==> config.mk <==
export PLATFORM = ihp-sg13g2
export DESIGN_NAME = coherence_memory_control
export DESIGN_NICKNAME = d
export VERILOG_FILES = /design/src/rtl/coherence_memory_control_pkg.sv /design/src/rtl/coherence_memory_control_rr_arbiter.sv /design/src/rtl/coherence_memory_control.sv
export SDC_FILE = /design/constraint.sdc
export NUM_CORES = 1
export LEC_CHECK = 0
export CAP_MARGIN = 5
export CORE_UTILIZATION = 30
export DETAILED_ROUTE_END_ITERATION = 8
export DONT_BUFFER_PORTS = 1
export SLEW_MARGIN = 20
export SYNTH_ARGS = -nofsm -noshare
export SYNTH_HDL_FRONTEND = slang
export SYNTH_HIERARCHICAL = 1
export SYNTH_SLANG_ARGS = --single-unit
==> constraint.sdc <==
create_clock -name i_clk -period 1.3 [get_ports i_clk]
set_input_delay 0.195 -clock i_clk [delete_from_list [all_inputs] [get_ports i_clk]]
set_output_delay 0.195 -clock i_clk [all_outputs]
set_load 0.1 [all_outputs]
==> src/rtl/coherence_memory_control_pkg.sv <==
// Shared types for the dual-core coherence memory controller: word, RAM handshake state, core count.
package coherence_memory_control_pkg;

  localparam int CPUS = 2;

  typedef logic [31:0] word_t;

  typedef enum logic [1:0] {
    FREE   = 2'd0,
    BUSY   = 2'd1,
    ACCESS = 2'd2,
    ERROR  = 2'd3
  } ramstate_t;

endpackage

==> src/rtl/coherence_memory_control_rr_arbiter.sv <==
// Two-way round-robin arbiter; combinational grant, and the pointer moves to the other core on each taken grant.
module coherence_memory_control_rr_arbiter (
  input  logic       i_clk,
  input  logic       i_rst_n,
  input  logic [1:0] i_req,
  input  logic       i_adv,
  output logic       o_vld,
  output logic       o_idx
);

  logic r_ptr;

  always_ff @(posedge i_clk or negedge i_rst_n) begin
    if (!i_rst_n) begin
      r_ptr <= 1'b0;
    end else if (i_adv && o_vld) begin
      r_ptr <= ~o_idx;
    end
  end

  always_comb begin
    o_vld = |i_req;
    o_idx = (i_req == 2'b11) ? r_ptr : i_req[1];
  end

endmodule

==> src/rtl/coherence_memory_control.sv <==
// Arbitrates both cores' fetch/read/write-back onto one RAM port and snoops the peer cache.
// Outputs are combinational from state; completion (wait low) is the RAM ACCESS cycle; BUSY/FREE/ERROR stall.
module coherence_memory_control
  import coherence_memory_control_pkg::*;
(
  input  logic                   i_clk,
  input  logic                   i_rst_n,
  input  logic [CPUS-1:0]        i_iren,
  input  logic [CPUS-1:0]        i_dren,
  input  logic [CPUS-1:0]        i_dwen,
  input  word_t [CPUS-1:0]       i_iaddr,
  input  word_t [CPUS-1:0]       i_daddr,
  input  word_t [CPUS-1:0]       i_dstore,
  output word_t [CPUS-1:0]       o_iload,
  output word_t [CPUS-1:0]       o_dload,
  output logic [CPUS-1:0]        o_iwait,
  output logic [CPUS-1:0]        o_dwait,
  input  logic [CPUS-1:0]        i_cctrans,
  input  logic [CPUS-1:0]        i_ccwrite,
  input  logic [CPUS-1:0]        i_localwrit,
  input  logic [CPUS-1:0]        i_ccidrty,
  output logic [CPUS-1:0]        o_ccwait,
  output logic [CPUS-1:0]        o_ccinv,
  output word_t [CPUS-1:0]       o_ccsnoopaddr,
  output logic                   o_ramren,
  output logic                   o_ramwen,
  output word_t                  o_ramaddr,
  output word_t                  o_ramstore,
  input  word_t                  i_ramload,
  input  ramstate_t              i_ramstate
);

  typedef enum logic [2:0] {
    S_IDLE, S_IFETCH, S_SNOOP, S_DREAD, S_C2C, S_DWRITE, S_INVAL
  } state_t;

  state_t     r_state;
  state_t     w_next;
  logic       r_gnt;
  logic       w_peer;
  logic       w_access;
  logic [1:0] w_dreq;
  logic       w_dvld;
  logic       w_didx;
  logic       w_ivld;
  logic       w_iidx;
  logic       w_idle;
  logic       w_unused_cctrans;

  assign w_unused_cctrans = |i_cctrans;
  assign w_peer   = ~r_gnt;
  assign w_access = (i_ramstate == ACCESS);
  assign w_idle   = (r_state == S_IDLE);

  // Upgrades, write-backs and reads share the data pointer; the highest pending class is the one arbitrated.
  assign w_dreq = (|i_localwrit) ? i_localwrit :
                  (|i_dwen)      ? i_dwen      : i_dren;

  coherence_memory_control_rr_arbiter u_data_arb (
    .i_clk   (i_clk),
    .i_rst_n (i_rst_n),
    .i_req   (w_dreq),
    .i_adv   (w_idle),
    .o_vld   (w_dvld),
    .o_idx   (w_didx)
  );

  coherence_memory_control_rr_arbiter u_inst_arb (
    .i_clk   (i_clk),
    .i_rst_n (i_rst_n),
    .i_req   (i_iren),
    .i_adv   (w_idle && !w_dvld),
    .o_vld   (w_ivld),
    .o_idx   (w_iidx)
  );

  always_ff @(posedge i_clk or negedge i_rst_n) begin
    if (!i_rst_n) begin
      r_state <= S_IDLE;
      r_gnt   <= 1'b0;
    end else begin
      r_state <= w_next;
      if (w_idle) begin
        r_gnt <= w_dvld ? w_didx : w_iidx;
      end
    end
  end

  always_comb begin
    w_next        = r_state;
    o_iload       = '0;
    o_dload       = '0;
    o_iwait       = '1;
    o_dwait       = '1;
    o_ccwait      = '0;
    o_ccinv       = '0;
    o_ccsnoopaddr = '0;
    o_ramren      = 1'b0;
    o_ramwen      = 1'b0;
    o_ramaddr     = '0;
    o_ramstore    = '0;

    case (r_state)
      S_IDLE: begin
        if (|i_localwrit)  w_next = S_INVAL;
        else if (|i_dwen)  w_next = S_DWRITE;
        else if (|i_dren)  w_next = S_SNOOP;
        else if (w_ivld)   w_next = S_IFETCH;
      end

      S_IFETCH: begin
        if (!i_iren[r_gnt]) begin
          w_next = S_IDLE;
        end else begin
          o_ramren       = 1'b1;
          o_ramaddr      = i_iaddr[r_gnt];
          o_iload[r_gnt] = i_ramload;
          if (w_access) begin
            o_iwait[r_gnt] = 1'b0;
            w_next         = S_IDLE;
          end
        end
      end

      S_SNOOP: begin
        if (!i_dren[r_gnt]) begin
          w_next = S_IDLE;
        end else begin
          o_ccwait[w_peer]      = 1'b1;
          o_ccsnoopaddr[w_peer] = i_daddr[r_gnt];
          o_ccinv[w_peer]       = i_ccwrite[r_gnt];
          w_next                = i_ccidrty[w_peer] ? S_C2C : S_DREAD;
        end
      end

      S_DREAD: begin
        if (!i_dren[r_gnt]) begin
          w_next = S_IDLE;
        end else begin
          o_ccwait[w_peer]      = 1'b1;
          o_ccsnoopaddr[w_peer] = i_daddr[r_gnt];
          o_ramren              = 1'b1;
          o_ramaddr             = i_daddr[r_gnt];
          o_dload[r_gnt]        = i_ramload;
          if (w_access) begin
            o_dwait[r_gnt] = 1'b0;
            w_next         = S_IDLE;
          end
        end
      end

      // Peer's dirty line goes to the requester and is written back to RAM in the same handshake.
      S_C2C: begin
        if (!i_dren[r_gnt]) begin
          w_next = S_IDLE;
        end else begin
          o_ccwait[w_peer]      = 1'b1;
          o_ccsnoopaddr[w_peer] = i_daddr[r_gnt];
          o_dload[r_gnt]        = i_dstore[w_peer];
          o_ramwen              = 1'b1;
          o_ramaddr             = i_daddr[r_gnt];
          o_ramstore            = i_dstore[w_peer];
          if (w_access) begin
            o_dwait[r_gnt] = 1'b0;
            w_next         = S_IDLE;
          end
        end
      end

      S_DWRITE: begin
        if (!i_dwen[r_gnt]) begin
          w_next = S_IDLE;
        end else begin
          o_ramwen   = 1'b1;
          o_ramaddr  = i_daddr[r_gnt];
          o_ramstore = i_dstore[r_gnt];
          if (w_access) begin
            o_dwait[r_gnt] = 1'b0;
            w_next         = S_IDLE;
          end
        end
      end

      S_INVAL: begin
        o_ccinv[w_peer]       = 1'b1;
        o_ccsnoopaddr[w_peer] = i_daddr[r_gnt];
        o_dwait[r_gnt]        = 1'b0;
        w_next                = S_IDLE;
      end

      default: w_next = S_IDLE;
    endcase
  end

endmodule

==> results of run 1 <==
cells by family after synthesis:
| group | share of synthesized area (%) |
|---|---|
| AOI/OAI and AO/OA | 29.64 |
| buffers and inverters | 19.76 |
| DFF | 4.561 |
| and+or+nand+nor | 35.61 |
| muxes | 10.42 |
synthesized netlist by cell type:
| master | number |
|---|---|
| buf_1 | 22 |
| nand4_1 | 2 |
| inv_1 | 104 |
| buf_4 | 9 |
| mux2_1 | 37 |
| o21ai_1 | 44 |
| and4_1 | 1 |
| or2_1 | 3 |
| nand2b_2 | 2 |
| a21oi_1 | 43 |
| nor2b_2 | 3 |
| buf_2 | 20 |
| a22oi_1 | 102 |
| dfrbpq_1 | 6 |
| and2_1 | 163 |
| nor3_1 | 4 |
| nor2b_1 | 4 |
| or4_1 | 1 |
| nor2_1 | 3 |
| nand2b_1 | 7 |
| nor4_1 | 2 |
| nor2_2 | 5 |
| nand3_1 | 9 |
| buf_8 | 10 |
| nor3_2 | 2 |
| a21oi_2 | 1 |
| nand2_1 | 43 |
| nand2_2 | 1 |
metrics by stage:
step / instance area (sq um) / hold slack [ns]
after floorplan: 6922 / 0.2697
after global placement: 18390 / 0.2796
after detailed placement: 18390 / 0.2886
after CTS: 20230 / 0.1678
timing repair:
| action | in CTS |
|---|---|
| endpoints found under the setup margin | 265 |
| pin swaps | 226 |
| gates resized for setup | 160 |
| cloned | 0 |
| setup buffers | 59 |
==> run summary, run 1 <==
The sequential-to-total area share from yosys stat is 4.561%. The synthesized area came out at 0.006448 sq mm. The first error in the log reads "[ERROR DPL-0038] Utilization greater than 100%, impossible to legalize". 508 I/O pins were placed.

The clock tree root driver cell is buf_8. The depth of the CTS H-tree is 1. The flow did not finish.

The stage where the run came to a stop is 5_1_grt. The number of nets in the synthesized netlist is 895. After synthesis, the cell types taking the most area are and2_1 23%, a22oi_1 17%, mux2_1 10%, inv_1 8.8%, o21ai_1 6.2%. The count of synthesis-stage warnings from yosys came out at 5. Entering global routing, the biggest net connects 11 pins. At the end of routability-driven placement, the weighted congestion stood at 0.7193.

The total instance count after detailed placement came out at 987. The total of hold buffers inserted after clock tree synthesis came out at 0. The post-DP HPWL is 44300 um. The die height came out at 181.6 um. The cell row count is 38.

The synthesized area per cell is 9.875 sq um. The largest total area in the synthesized netlist belongs to and2_1. The register bit count reported by yosys came out at 6. The maximum buffer depth of the clock tree is 2. The endpoint with the least setup slack after the last global-route repair is o_ramaddr[25]. The initial standard-cell utilization of the core is 30.77%. The floorplan step set the die width to 181.6 um. After the last repair the worst path ends at a primary output. The top cell type's share of synthesized area came out at 22.95%. OpenSTA, run right after detailed placement, puts the worst setup slack at -0.1936 ns. Buffers placed on the I/O ports in this run total 0. Synthesis produced a netlist whose cell count is 653. The CTS sink count came out at 6.

The number of distinct library cells after synthesis is 28. The total clock buffers created by CTS is 3.
==> inputs of run 2 (changes only) <==
--- a/config.mk
+++ b/config.mk
@@ -6,9 +6,10 @@
 export NUM_CORES = 1
 export LEC_CHECK = 0
 export CAP_MARGIN = 5
-export CORE_UTILIZATION = 30
+export CORE_UTILIZATION = 20
 export DETAILED_ROUTE_END_ITERATION = 8
 export DONT_BUFFER_PORTS = 1
+export PLACE_DENSITY_LB_ADDON = 0.15
 export SLEW_MARGIN = 20
 export SYNTH_ARGS = -nofsm -noshare
 export SYNTH_HDL_FRONTEND = slang
==> run summary, run 2 <==
The relative contribution of the clock network to total power is 1.4%. The later pin in the worst-skew pair is clocked with a latency of 0.12 ns. The required time at the worst-slack endpoint came out at 1.11 ns. The maximum buffer depth of the clock tree is 2 (unchanged). The analysis attributes to net switching a power of 8033 uW. The maximum ir drop on the vdd rail is 13670 uV. Yosys attributes the largest share of cell area to and2_1 23%, a22oi_1 17%, mux2_1 10%, inv_1 8.8%, o21ai_1 6.2%.

The post-DP HPWL is 37210 um (-16%). The count of fill cells added during filler insertion came out at 1457. The sequential-to-total area share from yosys stat is 4.561% (unchanged).

The routed via count came out at 6102. The global placer's final weighted congestion was 0.6784 (-5.7%). The length in cells of the worst reg-to-reg path is 9. The die boundary width is 214.6 um (+18%). Setup repair after global routing could not meet its margin everywhere.

The pin count of the biggest net entering global routing is 11. The terminus of the critical flop-to-flop path is r_state[2]. The setup slack of the critical path after layout is -0.1551 ns. The clock-pin slew on the worst setup and hold paths is 0.02 ns. The Metal4 wire length came out at 1537 um.

The area of the die came out at 0.04604 sq mm. The synthesized area is 0.006448 sq mm (unchanged). The per-cell via count in the routed design came out at 6.030. The total overflow reported by the global router came out at 0.

0 antenna diodes ended up in the layout. Across the routed clock network, the largest skew measured is 0.0007099 ns. Leaving out fill and tap cells, the most frequent cell in the layout is buf_16. The total of hold buffers inserted after clock tree synthesis is 0 (unchanged).

The first-pass GRT wire length is 56790 um. The CTS sink count came out at 6 (unchanged). The count of nets left with antenna violations once routing finished came out at 0.

The number of maximum-capacitance constraint violations is 0. The worst setup path is of the reg2out kind. The cell row count was 47 (+24%). The startpoint identified for the worst register-to-register timing path is r_state[0].

The slew at the pin with the worst max-slew slack came out at 0.2383 ns. The peak clock frequency supported by timing is 0.6873 GHz. The area occupied by multi-input gates came out at 0.005202 sq mm. The total wire length came out at 42350 um. The cell sitting at the root of the clock tree is a buf_8. The post-placement worst setup slack was -0.1511 ns (+0.04254 ns). The synthesized instance count is 653 (unchanged). The storage element area came out at 301.2 sq um. The number of buffers inserted by port buffering came out at 0 (unchanged). Among all flip-flop cells after synthesis, the most frequent one is dfrbpq_1. Sorting the synthesized cells by how often they occur yields 163 x and2_1, 104 x inv_1, 102 x a22oi_1. The endpoint arrival time on the critical path is 1.26 ns. The number of max-slew violations in the final report came out at 0. The library cells used most frequently in the layout, excluding fill and tap cells, are 220 x buf_16, 131 x buf_8, 106 x and2_2, 102 x a22oi_1, 94 x inv_2. The initial standard-cell utilization of the core is 20.27% (-10 points). The number of antenna violations at the first check in global routing came out at 0.

Setup violations remaining at the end of the flow were counted as 257. The die height came out at 214.6 um (+18%). The power density over cell area came out at 774.7 mW/mm^2. The internal reg-to-reg setup slack is 0.20 ns.

The number of nets in the synthesized netlist is 895 (unchanged). The number of iterations in the first detailed-routing pass is 6. The post-synthesis cell type with the largest combined area is and2_1. The synthesized area per cell is 9.875 sq um (unchanged). The sum of internal, switching and leakage power is 15410 uW.

The number of flip-flops under the largest register name came out at 3. The number of tap cells inserted is 0. TritonCTS built the clock tree. The flow ran to the end, but the final reports show violations.

The switching portion of total power is 52.11%. Of all nets on the critical path, the largest fanout is 7. The total clock buffers created by CTS came to 3 (unchanged). The count of unresolved DRC violations after routing is 0. The static leakage power came out at 1.184 uW.

The total global-route track usage came out at 11.31%. The minimum clock period after layout is 1.455 ns. The count of synthesis-stage warnings from yosys is 5 (unchanged). The depth of the CTS H-tree is 1 (unchanged). The hold violation count in the final report came out at 0. The number of distinct library cells after synthesis came out at 28 (unchanged).

The register bit count reported by yosys came out at 6 (unchanged). The path type of the worst min-delay path is in2async. The register with the most flip-flops in the final layout is r_state. The area of the core is 0.03181 sq mm.

For this block, wires on Metal2 add up to 20370 um. The proportion of power drawn by combinational gates came out at 95.6%. Cells with a size suffix above 1 make up 62.06% of the layout. The wire length per cell after detailed routing is 41.85 um. The cell-internal power came out at 7381 uW. At the end of the flow, the number of nets in the layout was 1256.

and2_1 is the most common cell in the netlist. The final reports fail on setup timing. The via count of the first global-routing pass is 6153. The worst path uses 111.9% of the clock period. Sequential cells account for 2.9% of the total power. The type of origin of the critical path is a flop. The number of max-fanout violations in the final report is 0. The count of pins on the block boundary came to 508 (unchanged).

The top cell type's share of synthesized area is 22.95% (unchanged). After the first detailed-routing iteration, the DRC count stood at 291. The signed area change from the synthesized netlist to the final layout came out at 208.6%. Headroom to the max-slew limit came out at 90.50%. STA classifies the critical path endpoint as a primary output.

Summed over all nets, wire length on Metal3 after detailed routing comes to 20390 um.
[run 2: cell counts after synthesis]
Identical to the previous run, type by type.
[run 2: final cells by class]
| cell class | count | share of cell area (%) |
|---|---|---|
| Sequential cell | 6 | 1.514 |
| Clock buffer | 3 | 0.3556 |
| Multi-Input combinational cell | 482 | 26.14 |
| Inverter | 104 | 3.702 |
| Timing Repair Buffer | 417 | 68.29 |
[run 2: cell families (layout without fill, tap and decap cells)]
logic type | after synthesis | in the layout | share of synthesized area [%]
compound gates | 190 | 190 | 29.64
buf+inv | 165 | 524 | 19.76
flops | 6 | 6 | 4.561
mux | 37 | 37 | 10.42
simple gates | 255 | 255 | 35.61
[run 2: stage by stage]
step | instances | instance area (sq um) | hold WS, ns | utilization, % | TNS, ns
4_1_cts | 1007 | 19140 | 0.1725 | 60.17 | -22.94
3_3_place_gp | 989 | 18420 | 0.2803 | 57.91 | -4.788
5_1_grt | 1012 | 19900 | 0.1691 | 62.56 | -44.75
2_1_floorplan | 653 | 6922 | 0.2697 | - | -10.80
3_5_place_dp | 990 | 18430 | 0.2965 | 57.93 | -9.227
6_report | 1012 | 19900 | 0.1719 | 62.56 | -23.91
[run 2: how the worst max path moves through the flow]
stage	end	cells past startpoint	start
6_report	o_ramaddr[25]	9	r_gnt
2_1_floorplan	o_ramaddr[10]	6	r_state[0]
3_5_place_dp	o_ramaddr[25]	8	r_gnt
3_3_place_gp	o_ramaddr[11]	7	r_gnt
4_1_cts	o_iload[34]	9	r_state[0]
5_1_grt	o_ramstore[20]	10	r_gnt
[run 2: power groups by stage]
| stage | Combinational, uW | Sequential, uW | Clock (uW) |
|---|---|---|---|
| 2_1_floorplan | 7370 | 394 | 0 |
| 3_3_place_gp | 13600 | 422 | 0 |
| 3_5_place_dp | 13700 | 432 | 0 |
| 4_1_cts | 14200 | 440 | 225 |
| 5_1_grt | 15200 | 457 | 235 |
| 6_report | 14700 | 450 | 223 |
[run 2: timing repair]
action | 4_1_cts | 5_1_grt
hold endpoints to repair | 0 | 0
setup buffers | 17 | 10
cloned | 0 | 0
endpoints found under the setup margin | 261 | 265
pin swaps | 134 | 73
resized for setup | 64 | 80
[run 2: metal layers]
| metal | track usage, % | share of wire, % | up-vias |
|---|---|---|---|
| Metal4 | 0.2692 | 3.6 | 4 |
| Metal3 | 19.95 | 48 | 249 |
| Metal5 | 0 | 0.13 | - |
| Metal2 | 25.48 | 48 | 2956 |
| Metal1 | - | - | 2893 |
[run 2: worst max-delay path, cell delays in order, from the launching register on]
cell	delay, ns
dfrbpq_2	0.23
buf_8	0.10
nand2_2	0.05
and2_1	0.08
o21ai_1	0.14
buf_8	0.15
buf_8	0.09
nand2_1	0.05
o21ai_1	0.09
buf_8	0.16
(Power assumes the default switching activity.)
==> inputs of run 3 (changes only) <==
--- a/config.mk
+++ b/config.mk
@@ -5,8 +5,10 @@
 export SDC_FILE = /design/constraint.sdc
 export NUM_CORES = 1
 export LEC_CHECK = 0
+export ABC_AREA = 1
 export CAP_MARGIN = 5
 export CORE_UTILIZATION = 20
+export CTS_BUF_LIST = sg13g2_buf_8 sg13g2_buf_16
 export DETAILED_ROUTE_END_ITERATION = 8
 export DONT_BUFFER_PORTS = 1
 export PLACE_DENSITY_LB_ADDON = 0.15
==> run summary, run 3 <==
The ratio of cells with drive above 1 in the final layout came out at 46.91% (-15 points). The total instance count after detailed placement came out at 1287 (+30%). The number of buffers inserted by port buffering came out at 0 (unchanged). The internal reg-to-reg setup slack was 0.19 ns (about the same). The maximum ir drop on the vdd rail came out at 22060 uV (+61%). The signed area change from the synthesized netlist to the final layout came out at 131.4%.

The required time at the worst-slack endpoint came to 1.11 ns (about the same). The setup slack of the critical path after layout came out at -0.2010 ns (-0.04596 ns). After synthesis, the most frequently instantiated cells are 169 x o21ai_1, 124 x nand2_1, 109 x nand3_1, 109 x nor2_1. The number of flip-flops under the largest register name came out at 3 (unchanged). The post-layout instance count excluding filler cells came out at 1328 (+31%).

The hold violation count in the final report is 0 (unchanged). The cell row count came to 52 (+11%). The library cells used most frequently in the layout, excluding fill and tap cells, are 316 x buf_8, 169 x o21ai_1, 116 x buf_1, 111 x nand2_1, 109 x nand3_1.

The total global-route track usage came out at 10.26% (-1.0 points). The power density over cell area came out at 945.1 mW/mm^2 (+22%). The initial standard-cell utilization of the core is 20.27% (about the same). The count of synthesis-stage warnings from yosys is 5 (unchanged). The count of antenna diodes in the layout is 0 (unchanged).

The final net count came to 1571 (+25%). The peak clock frequency supported by timing is 0.6662 GHz (-3.1%). The final design utilization is 46.91% (-16 points). STA classifies the critical path endpoint as a primary output. Setup repair after global routing could not meet its margin everywhere. Sorting the synthesized cells by area gives the leading types as o21ai_1 19%, nand3_1 13%, nand2_1 11%, nor2_1 10%, nand2b_1 7.8%. The die height is 233.7 um (+8.9%). The total wire length is 44530 um (+5.1%). Among all flip-flop cells after synthesis, the most frequent one is dfrbpq_1. The final sum of negative setup slack is -25.29 ns (-1.384 ns). The number of antenna violations at the first check in global routing is 0 (unchanged).

The per-cell via count in the routed design is 5.609 (-7.0%). The slew at the pin with the worst max-slew slack came to 0.2292 ns (-0.009088 ns). The share of the cycle needed by the critical path after routing was 115.5% (+3.5 points). The most common cell after layout, fill and taps aside is buf_8. The total setup violations reported at the end of the flow came out at 255 (-0.78%). The number of max-slew violations in the final report is 0 (unchanged).

The maximum buffer depth of the clock tree is 2 (unchanged). The minimum clock period after layout came out at 1.501 ns (+0.04596 ns). The wire length per cell after detailed routing was 33.53 um (-20%). STA classifies the critical path startpoint as a flop. The number of distinct library cells after synthesis was 23 (-18%). The total overflow reported by the global router is 0 (unchanged). The die boundary width came out at 233.7 um (+8.9%). The global placer's final weighted congestion came out at 0.6392 (-5.8%). The area of the core is 0.03897 sq mm (+23%). The number of tap cells inserted came out at 0 (unchanged). The count of unresolved DRC violations after routing is 0 (unchanged). The biggest fanout along the worst timing path was 8 (+1). o21ai_1 is the most common cell in the netlist. CTS placed an instance of buf_8 at the clock tree root. The worst setup path category is reg2out. The flow ran to the end, but the final reports show violations. The synthesized area per cell came out at 9.039 sq um (-8.5%). The number of maximum-capacitance constraint violations is 0 (unchanged).

The routed via count came to 7449 (+22%). The count of routing violations after the opening detailed-route iteration came to 438 (+51%). The synthesized instance count is 874 (+34%). TritonCTS built the clock tree. The number of nets in the synthesized netlist came out at 1116 (+25%).

The count of fill cells added during filler insertion is 2407 (+65%). The checks that failed: setup timing. The CTS sink count is 6 (unchanged). The top cell type's share of synthesized area came out at 19.41% (-3.5 points).

The total clock buffers created by CTS came out at 3 (unchanged). The sequential-to-total area share from yosys stat came to 3.721% (-0.84 points). The number of iterations in the first detailed-routing pass is 4 (-2). The worst-case hold slack came to 0.1694 ns (-0.002524 ns). The via count of the first global-routing pass came out at 7854 (+28%).

r_state holds more flip-flops than any other register. The static leakage power came out at 1.557 uW (+31%). The tightest slew margin relative to the limit came out at 90.86% (+0.36 points). The clock latency on the worst-skew pair is 0.12 ns (about the same). The depth of the CTS H-tree is 1 (unchanged).

The area of the die came out at 0.05464 sq mm (+19%). The number of max-fanout violations in the final report came to 0 (unchanged). The worst clock skew on the final layout is 0.0009043 ns (+0.0001944 ns). The register bit count reported by yosys was 6 (unchanged). The count of pins on the block boundary is 508 (unchanged). The tightest min-delay check is of the in2async type. The number of nets with antenna violations after detailed routing came out at 0 (unchanged). The post-synthesis cell type with the largest combined area is o21ai_1. The pin count of the biggest net entering global routing came out at 9 (-2). The clock-pin slew on the worst setup and hold paths was 0.02 ns (about the same). The post-DP HPWL is 39530 um (+6.2%). The synthesized area came out at 0.007900 sq mm (+23%). The first-pass GRT wire length came to 62990 um (+11%). The endpoint arrival time on the critical path is 1.31 ns (+0.05 ns).

The sum of internal, switching and leakage power is 17280 uW (+12%).
## run 3: worst max-delay path, cell delays in order (launching register included)
cell	delay, ns
dfrbpq_2	0.20
buf_4	0.13
inv_8	0.03
nand2_2	0.04
nand2_2	0.07
nand2_2	0.06
nand3_1	0.12
buf_8	0.14
buf_2	0.09
nand2_2	0.03
o21ai_1	0.12
buf_8	0.15
## run 3: power by group
group	total, uW	switching (uW)	internal (uW)
logic	16600	9790	6790
clock network	236	63.0	172
registers	461	68.7	392
## run 3: per-stage QoR
step | area, sq um | worst slack, ns
after floorplan | 8698 | -0.3136
after global placement | 16180 | -0.2134
after detailed placement | 16190 | -0.1846
after CTS | 17880 | -0.1890
after global routing | 18280 | -0.2821
final | 18280 | -0.2010
## run 3: worst paths after layout
check                            startpoint                to  cells past startpoint
max in group asynchronous           i_rst_n        r_state[0]                      0
hold / removal                      i_rst_n  u_inst_arb/r_ptr                      0
setup / recovery                      r_gnt     o_ramaddr[27]                     11
min in group i_clk                i_iren[0]  u_inst_arb/r_ptr                      2
hold reg to reg            u_inst_arb/r_ptr  u_inst_arb/r_ptr                      2
setup reg to reg                 r_state[2]        r_state[0]                      9
## run 3: final cells by class
cell class | count | area [sq um] | share of cell area (%)
multi-input cells | 734 | 6882 | 37.65
repair buffers | 527 | 10620 | 58.10
clock inverters | 1 | 5.443 | 0.02978
flip-flops and latches | 6 | 301.2 | 1.648
clock buffers | 3 | 70.76 | 0.3871
inverters | 57 | 399.2 | 2.184
## run 3: timing repair
| action | in CTS | in global routing |
|---|---|---|
| resized for setup | 159 | 39 |
| setup buffers | 30 | 13 |
| cloned | 0 | 0 |
| pin swaps | 61 | 43 |
| setup endpoints to repair | 262 | 261 |
| hold buffers | 0 | 0 |
## run 3: kinds of logic (layout without fill, tap and decap cells)
group,count (synthesis),in the layout,synth area share [%]
AND/OR/NAND/NOR,525,525,56.18
flip-flops,6,6,3.721
AO/OA/AOI/OAI,209,209,24.05
buffers and inverters,134,588,16.05
## run 3: routing by layer
layer,vias to the layer above,GRT usage [%],routed length [um],share of wire [%]
Metal2,3540,21.80,20130,45
Metal3,144,18.98,23450,53
Metal5,-,0,0,0
Metal1,3765,-,-,-
Metal4,0,0.4629,950,2.1
==> inputs of run 4 (changes only) <==
==> constraint.sdc (replaced) <==
create_clock -name i_clk -period 1.3 [get_ports i_clk]
set_input_delay 0.13 -clock i_clk [delete_from_list [all_inputs] [get_ports i_clk]]
set_output_delay 0.13 -clock i_clk [all_outputs]
set_load 0.1 [all_outputs]
==> run summary, run 4 (synthesis gave the netlist of run 3 again) <==
The final design utilization came to 45.71% (-1.2 points). The area of the core is 0.03897 sq mm (unchanged). The CTS sink count is 6 (unchanged). The count of routing violations after the opening detailed-route iteration was 441 (+0.68%). The per-cell via count in the routed design came out at 5.555 (-0.97%).

The number of antenna violations at the first check in global routing came out at 0 (unchanged). The total wire length is 44090 um (-1.0%). The total setup violations reported at the end of the flow came out at 91 (-64%). The total of hold buffers inserted after clock tree synthesis is 0 (unchanged). The via count of the first global-routing pass was 7350 (-6.4%). The first-pass GRT wire length is 61090 um (-3.0%). The worst clock skew on the final layout came out at 0.002857 ns (+0.001953 ns). The power density over cell area is 961.0 mW/mm^2 (+1.7%). The pin count of the biggest net entering global routing is 9 (unchanged). The area of the die came out at 0.05464 sq mm (unchanged). The wire length per cell after detailed routing came out at 33.96 um (+1.3%). The maximum ir drop on the vdd rail came out at 36970 uV (+68%).

The post-DP HPWL came out at 39450 um (-0.21%). The cell sitting at the root of the clock tree is a buf_8. The critical path goes through buf_2, nand2_1, inv_1, o21ai_1, buf_4, buf_16, buf_8, buf_8, nor2_2, buf_8. The number of iterations in the first detailed-routing pass came to 5 (+1). The share of the cycle needed by the critical path after routing came to 103.5% (-12 points). The static leakage power is 1.581 uW (+1.5%).

The minimum clock period after layout is 1.346 ns (-0.1554 ns). The slowest stage of the critical path is the dfrbpq_2 cell. The proportion of power drawn by combinational gates is 95.9% (about the same). The switching portion of total power came out at 57.59% (+0.19 points). The number of max-slew violations in the final report is 0 (unchanged). The placed standard-cell area is 0.01601 sq mm (-1.1%). The setup slack of the critical path after layout was -0.04561 ns (+0.1554 ns). The endpoint arrival time on the critical path is 1.22 ns (-0.09 ns). The clock latency on the worst-skew pair is 0.12 ns (about the same). The die boundary width is 233.7 um (unchanged). The initial standard-cell utilization of the core is 20.27% (unchanged). The number of nets with antenna violations after detailed routing is 0 (unchanged). In this design, the critical path's most frequently occurring cell is buf_8. The slew at the pin with the worst max-slew slack came out at 0.2450 ns (+0.01573 ns). The post-placement worst setup slack is -0.1790 ns (+0.005546 ns). The required time at the worst-slack endpoint came out at 1.17 ns (+0.06 ns). The clock-pin slew on the worst setup and hold paths is 0.02 ns (about the same). The total global-route track usage came out at 10.00% (-0.26 points). The tightest slew margin relative to the limit is 90.23% (-0.63 points). The total clock buffers created by CTS came out at 3 (unchanged). The number of tap cells inserted was 0 (unchanged). The ratio of cells with drive above 1 in the final layout is 45.07% (-1.8 points). The final reports fail on setup timing.

The count of unresolved DRC violations after routing came out at 0 (unchanged). The relative contribution of the clock network to total power came to 1.4% (about the same). The number of buffers inserted by port buffering came to 0 (unchanged). The cell-internal power came out at 7257 uW (-1.4%). The signed area change from the synthesized netlist to the final layout is 125.4%. The min-delay analysis places its worst path in the category in2async. The count of pins on the block boundary came out at 508 (unchanged). The total non-filler cell area in the finished layout is 0.01781 sq mm (-2.6%). The type of origin of the critical path is a flop. The peak clock frequency supported by timing was 0.7432 GHz (+12%).

The most common cell after layout, fill and taps aside is buf_8. The cell row count is 52 (unchanged). The hold violation count in the final report was 0 (unchanged). Setup repair after global routing could not meet its margin everywhere. The die height is 233.7 um (unchanged). The biggest fanout along the worst timing path was 8 (unchanged). The global placer's final weighted congestion came to 0.6332 (-0.94%). TritonCTS built the clock tree.

The total overflow reported by the global router came out at 0 (unchanged). The flow ran to the end, but the final reports show violations. The library cells used most frequently in the layout, excluding fill and tap cells, are 321 x buf_8, 169 x o21ai_1, 114 x nand2_1, 109 x nand3_1, 103 x buf_1.

The delay of the slowest critical-path stage is 0.18 ns (-0.02 ns). The count of antenna diodes in the layout was 0 (unchanged). The net load switching power came out at 9858 uW (-0.59%). The final net count was 1541 (-1.9%). The critical path is of the reg2out type. The number of max-fanout violations in the final report is 0 (unchanged). STA classifies the critical path endpoint as a primary output. The depth of the CTS H-tree came out at 1 (unchanged).

More flip-flops sit in one register than any other, and that register is r_state. The maximum buffer depth of the clock tree came out at 2 (unchanged). The number of flip-flops under the largest register name came to 3 (unchanged). The number of maximum-capacitance constraint violations is 0 (unchanged). The routed via count is 7210 (-3.2%).

The share of total power in sequential cells was 2.8% (about the same).
run 4: metal layers:
layer	GRT usage (%)	wire length, um	share of wire [%]	vias up
Metal1	-	-	-	3701
Metal2	23.66	22560	51	3368
Metal3	16.97	20690	47	139
Metal4	0	815	1.8	2
Metal5	0	23	0.052	-
run 4: layout make-up:
cell class	instances	area, sq um
clock buffer	3	70.76
clock inverter	1	5.443
fill	2431	21160
inverter	57	413.7
multi-input combinational	734	6813
sequential	6	301.2
timing repair buffer	497	10210
run 4: worst paths after layout:
check                                  from                to  slack [ns]  depth (start not counted)
max                                   r_gnt       o_iload[63]       -0.05                         10
min                                 i_rst_n  u_inst_arb/r_ptr        0.10                          0
max reg2reg                           r_gnt        r_state[0]        0.08                         11
min reg2reg                u_data_arb/r_ptr  u_data_arb/r_ptr        0.32                          2
max in group asynchronous           i_rst_n        r_state[2]        1.17                          0
min in group i_clk                i_iren[0]  u_inst_arb/r_ptr        0.12                          2
run 4: worst max-delay path: cells and delay by family, from the launching register on:
| family | cells | cell delay [ns] |
|---|---|---|
| flops | 1 | 0.18 |
| compound gates | 1 | 0.17 |
| buf+inv | 7 | 0.65 |
| simple gates | 2 | 0.06 |
run 4: metrics by stage:
| step | TNS, ns | instances | hold WS [ns] | power, uW |
|---|---|---|---|---|
| 6_report | -2.032 | 1298 | 0.1042 | 17120 |
| 2_1_floorplan | -28.22 | 874 | 0.2270 | 9781 |
| 4_1_cts | -4.195 | 1285 | 0.1027 | 16390 |
| 5_1_grt | -17.24 | 1298 | 0.1016 | 17830 |
| 3_3_place_gp | -0.002856 | 1258 | 0.2309 | 15170 |
| 3_5_place_dp | -3.735 | 1261 | 0.2311 | 15190 |
run 4: timing repair:
action / 4_1_cts / 5_1_grt
gates resized for setup: 98 / 64
endpoints found under the hold margin: 0 / 0
setup endpoints to repair: 244 / 254
pin swaps: 42 / 39
setup buffers: 20 / 16
run 4: power by group through the flow:
stage / Clock [uW] / Combinational [uW] / Sequential [uW]
after floorplan: 0 / 9350 / 430
after global placement: 0 / 14700 / 467
after detailed placement: 0 / 14700 / 469
after CTS: 236 / 15700 / 467
after global routing: 243 / 17100 / 478
final: 231 / 16400 / 471
